==> src/rtl/iso_tu_scheduler_mc.sv <==
// Isochronous TU scheduler for the DisplayPort main-link transmit path.
// Walks each frame through active lines, horizontal blanking and vertical
// blanking, one symbol slot per lane per clock. Active periods are cut into
// transfer units whose valid size comes from a fractional accumulator.
//
// state    | meaning
// IDLE     | waiting for cfg_vld; all outputs 0
// H_ACTIVE | active symbols of a line; each TU is stream slots, then stuffing
// H_BLANK  | horizontal blanking after every active line
// V_BLANK  | blank lines at the end of the frame
module iso_tu_scheduler_mc #(
  parameter int MAX_LANES = 4,
  parameter int TU_SIZE   = 64,
  parameter int CTR_W     = 16,
  parameter int FRAC_W    = 8
) (
  input  logic                 clk,
  input  logic                 rst,
  input  logic                 cfg_vld,
  input  logic [3:0]           cfg_lane_count,
  input  logic [6:0]           cfg_tu_vld_int,
  input  logic [FRAC_W-1:0]    cfg_tu_vld_frac,
  input  logic [CTR_W-1:0]     cfg_h_active,
  input  logic [CTR_W-1:0]     cfg_h_blank,
  input  logic [CTR_W-1:0]     cfg_v_active,
  input  logic [CTR_W-1:0]     cfg_v_blank,
  input  logic                 stop,
  output logic                 cfg_err,
  output logic [1:0]           sched_state,
  output logic [MAX_LANES-1:0] sched_stream_en,
  output logic [MAX_LANES-1:0] sched_stuff_en,
  output logic [MAX_LANES-1:0] sched_blank_en,
  output logic                 sched_bs,
  output logic                 sched_be,
  output logic                 sched_vblank_id,
  output logic [CTR_W-1:0]     sched_line_cnt,
  output logic                 frame_done
);

  localparam int TU_W  = $clog2(TU_SIZE);
  localparam int VLD_W = $clog2(TU_SIZE + 1);
  localparam logic [CTR_W-1:0] ONE     = 1;
  localparam logic [CTR_W-1:0] TWO     = 2;
  localparam logic [CTR_W:0]   ONE_X   = 1;
  localparam logic [TU_W-1:0]  TU_ONE  = 1;
  localparam logic [TU_W-1:0]  TU_LAST = TU_W'(TU_SIZE - 1);
  localparam logic [VLD_W-1:0] VLD_ONE = 1;
  localparam logic [VLD_W-1:0] TU_FULL = VLD_W'(TU_SIZE);
  localparam logic [7:0]       N_MAX   = 8'(TU_SIZE);

  typedef enum logic [1:0] {
    IDLE     = 2'd0,
    H_ACTIVE = 2'd1,
    H_BLANK  = 2'd2,
    V_BLANK  = 2'd3
  } state_t;

  // Registers describe the slot currently on the outputs; *_n is the next slot.
  state_t            st, st_n;
  logic [CTR_W-1:0]  cnt, cnt_n;         // slots left in the period after this one
  logic [CTR_W-1:0]  line, line_n;
  logic [TU_W-1:0]   tu_rem, tu_rem_n;   // slots left in the TU after this one
  logic [VLD_W-1:0]  vld_rem, vld_rem_n; // stream slots still owed in this TU
  logic [FRAC_W-1:0] acc, acc_n;
  logic              stop_seen, stop_seen_n;

  logic [3:0]        lanes_q, lanes_e;
  logic [6:0]        int_q, int_e;
  logic [FRAC_W-1:0] frac_q, frac_e;
  logic [CTR_W-1:0]  ha_q, ha_e, hb_q, hb_e, va_q, va_e, vb_q, vb_e;

  logic              lane_ok, cfg_legal, start_ok;
  logic [MAX_LANES-1:0] lane_mask;
  logic [CTR_W-1:0]  line_len_m1;
  logic [CTR_W:0]    lines_e;

  logic              new_line, frame_end, stream_n;
  logic [FRAC_W-1:0] acc_base;
  logic [FRAC_W:0]   tu_sum;
  logic [7:0]        n_raw;
  logic [VLD_W-1:0]  vld_cur;
  logic              last_act_n, last_vb_n, hb_end_n, vb_end_n;
  logic              bs_n, be_n, fd_n;

  // Legal lane counts are powers of two that fit the physical lanes.
  always_comb begin
    case (cfg_lane_count)
      4'd1, 4'd2, 4'd4, 4'd8: lane_ok = (int'(cfg_lane_count) <= MAX_LANES);
      default:                lane_ok = 1'b0;
    endcase
  end

  assign cfg_legal = lane_ok && (cfg_h_blank >= TWO) && (cfg_v_active != '0) &&
                     (cfg_h_active != '0);
  assign start_ok  = (st == IDLE) && cfg_vld && cfg_legal;

  // Live inputs drive the first slot while IDLE; latched copies thereafter.
  always_comb begin
    if (st == IDLE) begin
      lanes_e = cfg_lane_count;
      int_e   = cfg_tu_vld_int;
      frac_e  = cfg_tu_vld_frac;
      ha_e    = cfg_h_active;
      hb_e    = cfg_h_blank;
      va_e    = cfg_v_active;
      vb_e    = cfg_v_blank;
    end else begin
      lanes_e = lanes_q;
      int_e   = int_q;
      frac_e  = frac_q;
      ha_e    = ha_q;
      hb_e    = hb_q;
      va_e    = va_q;
      vb_e    = vb_q;
    end
  end

  assign line_len_m1 = ha_e + hb_e - ONE;
  assign lines_e     = {1'b0, va_e} + {1'b0, vb_e};

  // Lanes at or above the configured count never carry a slot.
  always_comb begin
    lane_mask = '0;
    for (int i = 0; i < MAX_LANES; i++) lane_mask[i] = (i < int'(lanes_e));
  end

  // Next-slot computation: period sequencing, frame end, then TU content.
  always_comb begin
    st_n        = st;
    cnt_n       = cnt;
    line_n      = line;
    tu_rem_n    = tu_rem;
    vld_rem_n   = vld_rem;
    acc_n       = acc;
    stop_seen_n = stop_seen | stop;
    new_line    = 1'b0;
    frame_end   = 1'b0;
    acc_base    = '0;
    tu_sum      = '0;
    n_raw       = '0;
    vld_cur     = '0;
    stream_n    = 1'b0;

    case (st)
      IDLE: begin
        stop_seen_n = 1'b0;
        if (start_ok) begin
          st_n     = H_ACTIVE;
          cnt_n    = ha_e - ONE;
          line_n   = '0;
          new_line = 1'b1;
        end
      end
      H_ACTIVE: begin
        if (cnt != '0) begin
          cnt_n = cnt - ONE;
        end else begin
          st_n  = H_BLANK;
          cnt_n = hb_e - ONE;
        end
      end
      H_BLANK: begin
        if (cnt != '0) begin
          cnt_n = cnt - ONE;
        end else if (line == va_e - ONE) begin
          if (vb_e == '0) begin
            frame_end = 1'b1;
          end else begin
            st_n   = V_BLANK;
            line_n = line + ONE;
            cnt_n  = line_len_m1;
          end
        end else begin
          st_n     = H_ACTIVE;
          line_n   = line + ONE;
          cnt_n    = ha_e - ONE;
          new_line = 1'b1;
        end
      end
      V_BLANK: begin
        if (cnt != '0) begin
          cnt_n = cnt - ONE;
        end else if ({1'b0, line} == lines_e - ONE_X) begin
          frame_end = 1'b1;
        end else begin
          line_n = line + ONE;
          cnt_n  = line_len_m1;
        end
      end
      default: st_n = IDLE;
    endcase

    // A stop seen anywhere in the frame, including its last slot, ends the run here.
    if (frame_end) begin
      line_n      = '0;
      stop_seen_n = 1'b0;
      if (stop_seen || stop) begin
        st_n  = IDLE;
        cnt_n = '0;
      end else begin
        st_n     = H_ACTIVE;
        cnt_n    = ha_e - ONE;
        new_line = 1'b1;
      end
    end

    // TU boundaries restart at every active line, so the last TU simply truncates.
    if (st_n == H_ACTIVE) begin
      if (new_line || (tu_rem == '0)) begin
        acc_base = new_line ? '0 : acc;
        tu_sum   = {1'b0, acc_base} + {1'b0, frac_e};
        acc_n    = tu_sum[FRAC_W-1:0];
        n_raw    = {1'b0, int_e} + {7'd0, tu_sum[FRAC_W]};
        vld_cur  = (n_raw > N_MAX) ? TU_FULL : n_raw[VLD_W-1:0];
        tu_rem_n = TU_LAST;
      end else begin
        vld_cur  = vld_rem;
        tu_rem_n = tu_rem - TU_ONE;
      end
      stream_n  = (vld_cur != '0);
      vld_rem_n = stream_n ? vld_cur - VLD_ONE : vld_cur;
    end else begin
      tu_rem_n  = '0;
      vld_rem_n = '0;
      if (st_n == IDLE) acc_n = '0;
    end
  end

  assign last_act_n = (line_n == va_e - ONE);
  assign last_vb_n  = ({1'b0, line_n} == lines_e - ONE_X);
  assign hb_end_n   = (st_n == H_BLANK) && (cnt_n == '0);
  assign vb_end_n   = (st_n == V_BLANK) && (cnt_n == '0);
  assign bs_n       = ((st_n == H_BLANK) && (cnt_n == hb_e - ONE)) ||
                      ((st_n == V_BLANK) && (cnt_n == line_len_m1));
  assign be_n       = (hb_end_n && (!last_act_n || (vb_e == '0))) || (vb_end_n && last_vb_n);
  assign fd_n       = (hb_end_n && last_act_n && (vb_e == '0)) || (vb_end_n && last_vb_n);

  // Configuration register: captured once per run on an accepted start.
  always_ff @(posedge clk) begin
    if (rst) begin
      lanes_q <= '0;
      int_q   <= '0;
      frac_q  <= '0;
      ha_q    <= '0;
      hb_q    <= '0;
      va_q    <= '0;
      vb_q    <= '0;
    end else if (start_ok) begin
      lanes_q <= cfg_lane_count;
      int_q   <= cfg_tu_vld_int;
      frac_q  <= cfg_tu_vld_frac;
      ha_q    <= cfg_h_active;
      hb_q    <= cfg_h_blank;
      va_q    <= cfg_v_active;
      vb_q    <= cfg_v_blank;
    end
  end

  // Scheduler state and registered slot outputs.
  always_ff @(posedge clk) begin
    if (rst) begin
      st              <= IDLE;
      cnt             <= '0;
      line            <= '0;
      tu_rem          <= '0;
      vld_rem         <= '0;
      acc             <= '0;
      stop_seen       <= 1'b0;
      cfg_err         <= 1'b0;
      sched_state     <= 2'd0;
      sched_stream_en <= '0;
      sched_stuff_en  <= '0;
      sched_blank_en  <= '0;
      sched_bs        <= 1'b0;
      sched_be        <= 1'b0;
      sched_vblank_id <= 1'b0;
      sched_line_cnt  <= '0;
      frame_done      <= 1'b0;
    end else begin
      st              <= st_n;
      cnt             <= cnt_n;
      line            <= line_n;
      tu_rem          <= tu_rem_n;
      vld_rem         <= vld_rem_n;
      acc             <= acc_n;
      stop_seen       <= stop_seen_n;
      cfg_err         <= (st == IDLE) && cfg_vld && !cfg_legal;
      sched_state     <= st_n;
      sched_stream_en <= ((st_n == H_ACTIVE) && stream_n) ? lane_mask : '0;
      sched_stuff_en  <= ((st_n == H_ACTIVE) && !stream_n) ? lane_mask : '0;
      sched_blank_en  <= ((st_n == H_BLANK) || (st_n == V_BLANK)) ? lane_mask : '0;
      sched_bs        <= bs_n;
      sched_be        <= be_n;
      sched_vblank_id <= (st_n == V_BLANK);
      sched_line_cnt  <= line_n;
      frame_done      <= fd_n;
    end
  end

endmodule

==> config.mk <==
export PLATFORM = ihp-sg13g2
export DESIGN_NAME = iso_tu_scheduler_mc
export DESIGN_NICKNAME = d
export VERILOG_FILES = /design/src/rtl/iso_tu_scheduler_mc.sv
export SDC_FILE = /design/constraint.sdc
export NUM_CORES = 1
export LEC_CHECK = 0
export ABC_AREA = 1
export BUFFER_PORTS_ARGS = -buffer_cell sg13g2_buf_4
export CORE_MARGIN = 20
export CORE_UTILIZATION = 62
export CTS_CLUSTER_DIAMETER = 40
export DETAILED_ROUTE_END_ITERATION = 6
export PLACE_DENSITY_LB_ADDON = 0.2
export SLEW_MARGIN = 25
export SYNTH_ARGS = -nofsm -noshare
export SYNTH_HDL_FRONTEND = slang
export SYNTH_SLANG_ARGS = --single-unit
==> constraint.sdc <==
create_clock -name clk -period 5.5 [get_ports clk]
set_input_delay 1.1 -clock clk [delete_from_list [all_inputs] [get_ports clk]]
set_output_delay 1.1 -clock clk [all_outputs]
set_load 0.02 [all_outputs]
**Word-level counts from Yosys, hierarchy flattened**

Index checks and enable logic that the tools add are counted.

- Bits in registers: 156
- Output and inout bits: 35
- Word-level logic and storage cells: 163

- Add/sub/neg operators: 13
- Order comparisons: 7
- Equality and inequality tests: 17
- Muxes and demuxes: 56
- Bitwise operators: 5
- Reduce and logical (&&, ||, !) cells: 43

Operator list:

| operator | number |
|---|---|
| $mux 16 | 20 |
| $sub 16x1->16 const B | 5 |
| $eq 16x16->1 | 4 |
| $pmux 16 s4 | 1 |
| $pmux 16 s3 | 1 |
| $reduce_bool 16->1 | 3 |
| $mux 8 | 5 |
| $mux 7 | 5 |
| $eq 16x17->1 | 2 |
| $logic_not 16->1 | 2 |
| $add 16x16->17 | 1 |
| $sub 17x1->17 const B | 1 |
| $add 16x1->16 const B | 1 |
| $add 16x16->16 | 1 |
| $ge 16x2->1 const B | 1 |
| $logic_and 1x1->1 | 16 |
| $mux 1 | 13 |
| $mux 2 | 6 |
| $add 8x8->9 | 1 |
| $add 7x1->8 | 1 |
| $eq 2x2->1 const B | 4 |
| $gt 8x7->1 const B | 1 |
| $lt 1x4->1 const A | 2 |
| $lt 2x4->1 const A | 2 |
| 25 further kinds | 42 |

**Depth between registers and ports, before layout**

- Word-level depth: 24
- Mapped depth: 63
- Gate-level depth less buffers: 57

**Worst setup path before layout**

Ideal clock, no wire load.

- Path kind: input -> register
- From: input cfg_v_active[0]
- To: register sched_stuff_en[0]
- Data arrival time: 4974 ps
- Required time: 5382 ps
- Path slack: 408 ps
- Cell stages on the path: 56
- Cells stage by stage: a21oi_2 inv_4 nor2_2 inv_2 nor2_2 inv_2 nor3_2 nand2_2 nor2_2 nand2_2 nor2_2 nand2_2 nor2_2 nand2_2 nor3_2 xnor2_1 xnor2_1 inv_1 (+20 left out) nand2_2 nand3_1 nand3_1 buf_2 nor2_2 nand2_1 nand2_1 nand2_2 nand3_1 nand2_2 nand2_1 nand2_2 nor2_2 nand3_1 nor3_2 nand3_1 buf_4 nor2b_2

- Longest elaborated chain between the ends: 21

RTL lines:

| element | line | RTL |
|---|---|---|
| start: declaration | 25 | `input logic [CTR_W-1:0] cfg_v_active,` |
| $mux 16 or $reduce_bool 16->1 (tied branches) | 99, 93 |  |
| $add 16x16->17 (tied with other cells) | 119 | `assign lines_e = {1'b0, va_e} + {1'b0, vb_e};` |
| $sub 17x1->17 (tied with other cells) | 183 | `end else if ({1'b0, line} == lines_e - ONE_X) begin` |
| $eq 16x17->1 (tied with other cells) | 183 |  |
| $mux 1 (on tied branches) | 183, 147, 163 |  |
| $mux 1 or $pmux 1 s2 (tied branches) | 181, 144 |  |
| $pmux 1 s2 or $mux 1 (tied branches) | 144, 197 |  |
| $mux 1 | 194 | `if (frame_end) begin` |
| (+5 left out) | -- |  |
| $mux 7 | 209 | `if (new_line \|\| (tu_rem == '0)) begin` |
| $mux 7 | 208 | `if (st_n == H_ACTIVE) begin` |
| $reduce_bool 7->1 | 220 | `stream_n = (vld_cur != '0);` |
| $mux 1 | 208 |  |
| $logic_not 1->1 | 290 | `sched_stuff_en <= ((st_n == H_ACTIVE) && !stream_n) ? lane_mask : '0;` |
| $logic_and 1x1->1 * | 290 |  |
| $not 1->1 (no line) * | -- |  |
| $reduce_or 2->1 (no line) * | -- |  |
| end signal: assignment | 290 |  |
| end: declaration | 31 | `output logic [MAX_LANES-1:0] sched_stuff_en,` |

Mark *: on every way between the ends. The rest lies on a longest branch, timed or not. The select of a mux whose other input is x is not followed.
A chain may end at the register's enable or synchronous reset.

**Worst setup path in the final report**

- From: input cfg_v_active[3]
- To: register sched_stuff_en[0]

The elaborated chain is that of the path after synthesis.

==> flow_summary_export.csv <==
group,metric,value,unit
sta,rsz0062_at_grt,"yes",
setup_path,startpoint_type,"input port",
setup_path,crit_cells,53,
finish,nets,2556,
setup_path,end_kind,"flip-flop",
status,violations,"max-fanout violations",
place,place_hpwl,47100,um
routing,routed_wl,59600,um
synth,syn-instance-count,2102,
place,post-place-ws,-0.246,ns
setup_path,crit_start,"cfg_v_active[3]",
setup_path,rr_endpoint,"sched_stuff_en[0]$_SDFF_PP0_",
setup_path,crit_family,"simple AND/OR/NAND/NOR gates",
cts,cts_root_buf,"buf_8",
setup_path,crit_path_frequent_cell,"nand2_2",
cts,postCtsHoldBufs,0,
synth,ys_seq_elements,156,
global_route,grt_first_pass_wirelength,90700,um
synth,ys_warn_count,1,
sta,fin_crit_sh,98.0,%
floorplanning,fp-row-count,52,
routing,drt_first_iter_violations,1314,
setup_path,rr_worst_depth,56,
finish,n_fill_cell,1863,
finish,final_util,75.1,%
synth,postSynthAreaPerCell,11.9,um2
cts,tritoncts.num_buffers,49,
setup_path,r2r_start,"st[1]$_SDFF_PP0_",
cts,max-clock-path-buffers,3,
synth,synth_area,25000,um2
setup_path,ff2ff_setup_slack,0.28,ns
cts,clk_latency,0.37,ns
power,p_leak,792,nW
sta,hold_violations,0,
routing,drt_pass1_iterations,5,
floorplanning,fp.dieH,241,um
place,io_buffers,121,
global_route,grt_max_degree,17,
finish,antennaDiodeCount,0,
routing,viasPerCell,6.03,
floorplanning,start_util,63.5,%
setup_path,cp.arrival,5.65,ns
power,peakVddDrop,4020,uV
global_route,antenna_found_initial,0,
status,status,"complete, but fails checks",
sta,relSlewSlack,83.2,%
global_route,grt_pass1_vias,14000,
finish,drive_gt1_share,11.5,%
synth,synth-main-ff-cell,"dfrbpq_1",
worst_hold_path,hold_class,"reg -> reg",
setup_path,critPathRequiredTime,5.75,ns
routing,antenna_left,0,
sta,setup_viol,0,
power,power.density,228,nW/um2
setup_path,endpoint,"sched_stuff_en[0]$_SDFF_PP0_",
floorplanning,taps,0,
sta,fin_crit,5.39,ns
routing,drc,0,
floorplanning,core,39400,um2
synth,synth_seq_area_share,30.5,%
setup_path,path_buf_inv,3,
setup_path,crit_type,"in -> reg",
routing,vias,14900,
place,place_inst,2367,
sta,fin_ws,0.107,ns
cts,htreeDepth,5,
routing,avgRoutedWirePerCell,24.1,um
sta,drv_fanout,1,
place,gp_congestion,0.548,
sta,tightest_slew,0.421,ns
cts,cts_tree,"done",
global_route,grt_overflow,0,
finish,area_delta_synth_final,18.3,%
setup_path,max_stage_delay,0.17,ns
cts,cts_sinks,156,
run,cap_violations,0,
setup_path,crit_fanout,4,
sta,fin_worst_skew,0.00973,ns
floorplanning,die_w,241,um
setup_path,critPathSlowestCell,"xnor2_1",
synth,synth_cell_types,37,
sta,clock.fmax,185,MHz
sta,drv_slew,0,
floorplanning,io_pins,122,
finish,layout.cells.non_filler,2471,
global_route,grt_usage,13.2,%
floorplanning,dieArea,58000,um2
cts,path_clk_slew,0.03,ns
[sequential cells by signal, indices dropped and copies added, names as in the netlist]
signal           count
acc                  8
cfg_err              1
cnt                 16
frac_q               8
frame_done           1
ha_q                16
hb_q                16
int_q                7
lanes_q              4
line                16
sched_be             1
sched_blank_en       4
sched_bs             1
sched_stream_en      4
sched_stuff_en       4
sched_vblank_id      1
st                   2
stop_seen            1
tu_rem               6
va_q                16
vb_q                16
vld_rem              7
[cells in the mapped netlist, types with 7 or more instances]
master	instances	area share, %
a21o_1	21	1.1
a21oi_1	251	9.1
a221oi_1	16	0.93
a22oi_1	30	1.3
and2_1	14	0.51
buf_1	113	3.3
buf_2	11	0.40
buf_8	9	0.85
dfrbpq_1	156	31
inv_1	272	5.9
nand2_1	247	7.2
nand2_2	34	1.5
nand2b_1	43	1.6
nand3_1	57	2.1
nand3b_1	8	0.41
nand4_1	27	1.2
nor2_1	260	7.5
nor2_2	13	0.57
nor2b_1	24	0.87
nor2b_2	9	0.46
nor3_1	40	1.4
nor3_2	7	0.46
nor4_1	23	1.0
o21ai_1	191	6.9
xnor2_1	149	8.6
xor2_1	51	3.0
[logic make-up after synthesis]
group / after synthesis / share of synthesized area (%)
AOI/OAI and AO/OA: 515 / 19.7
xor gates and xnor gates: 200 / 11.6
buffers and inverters: 417 / 11.1
DFF: 156 / 30.5
other: 1 / 0.0290
and+or+nand+nor: 813 / 27.0
[report_power, final]
part           switching, mW  total, mW  internal, mW
registers             0.0544       1.78          1.72
clock network          0.417       1.28         0.864
logic                   2.40       3.70          1.30
total                   2.87       6.76          3.89
[timing repair]
item	CTS	global route
setup buffers	0	51
resized for setup	0	36
setup endpoints to repair	0	17
[through the flow]
stage               instance area [um2]  power, mW  hold WS, ns  setup TNS (ns)
floorplan                         26200       4.44        0.265               0
global placement                  27600       5.12        0.279               0
detailed placement                27600       5.22        0.280           -2.04
CTS                               29100       6.53        0.287               0
global route                      29600       7.15        0.305           -2.71
finish                            29600       6.76        0.289               0
[worst min-delay path by stage]
stage | startpoint | endpoint | slack, ns | cells past startpoint
global placement | va_q[10]$_SDFFE_PP0P_ | va_q[10]$_SDFFE_PP0P_ | 0.28 | 2
detailed placement | vb_q[3]$_SDFFE_PP0P_ | vb_q[3]$_SDFFE_PP0P_ | 0.28 | 2
finish | int_q[2]$_SDFFE_PP0P_ | int_q[2]$_SDFFE_PP0P_ | 0.29 | 2
CTS | vb_q[3]$_SDFFE_PP0P_ | vb_q[3]$_SDFFE_PP0P_ | 0.29 | 2
global route | va_q[11]$_SDFFE_PP0P_ | va_q[11]$_SDFFE_PP0P_ | 0.30 | 2
floorplan | lanes_q[3]$_SDFFE_PP0P_ | lanes_q[3]$_SDFFE_PP0P_ | 0.27 | 1
[layout by cell type (no fill, tap or decap), types with 14 or more instances in the layout]
cell type and count:
a221oi_1 16, a22oi_1 30, o21ai_1 191, a21oi_1 247, buf_1 169, xnor2_1 149, nor2_1 253, buf_8 33
nand3_1 57, nor3_1 39, buf_16 16, and2_1 14, a21o_1 21, nor2_2 20, nand2_1 235, tiehi 156
nand2b_1 43, nor2b_1 23, inv_1 275, nand4_1 27, xor2_1 51, dfrbpq_1 154, buf_4 122, nor4_1 23
nand2_2 46
[routing by layer]
| layer | wire length, um | GRT usage [%] | vias up |
|---|---|---|---|
| Metal1 | - | - | 7474 |
| Metal2 | 28500 | 31.9 | 6627 |
| Metal3 | 26400 | 21.3 | 766 |
| Metal4 | 4550 | 0.480 | 21 |
| Metal5 | 129 | 0.0654 | - |
[worst register-to-register path, delay by kind of cell (launching register included)]
| family | cells | stage delay [ns] |
|---|---|---|
| and+or+nand+nor | 47 | 3.76 |
| buffers and inverters | 4 | 0.49 |
| DFF | 1 | 0.23 |
| AOI/OAI and AO/OA | 2 | 0.16 |
| xor gates and xnor gates | 3 | 0.45 |
[layout make-up]
type                       count  area, um2  share of cell area, %
clock buffer                  49       1500                   5.08
clock inverter                 4       21.8                 0.0735
inverter                     277       1530                   5.15
multi-input combinational   1528      14700                   49.6
sequential                   156       7650                   25.8
tie                          156       1130                   3.82
timing repair buffer         301       3090                   10.4
(Power assumes the default switching activity.)
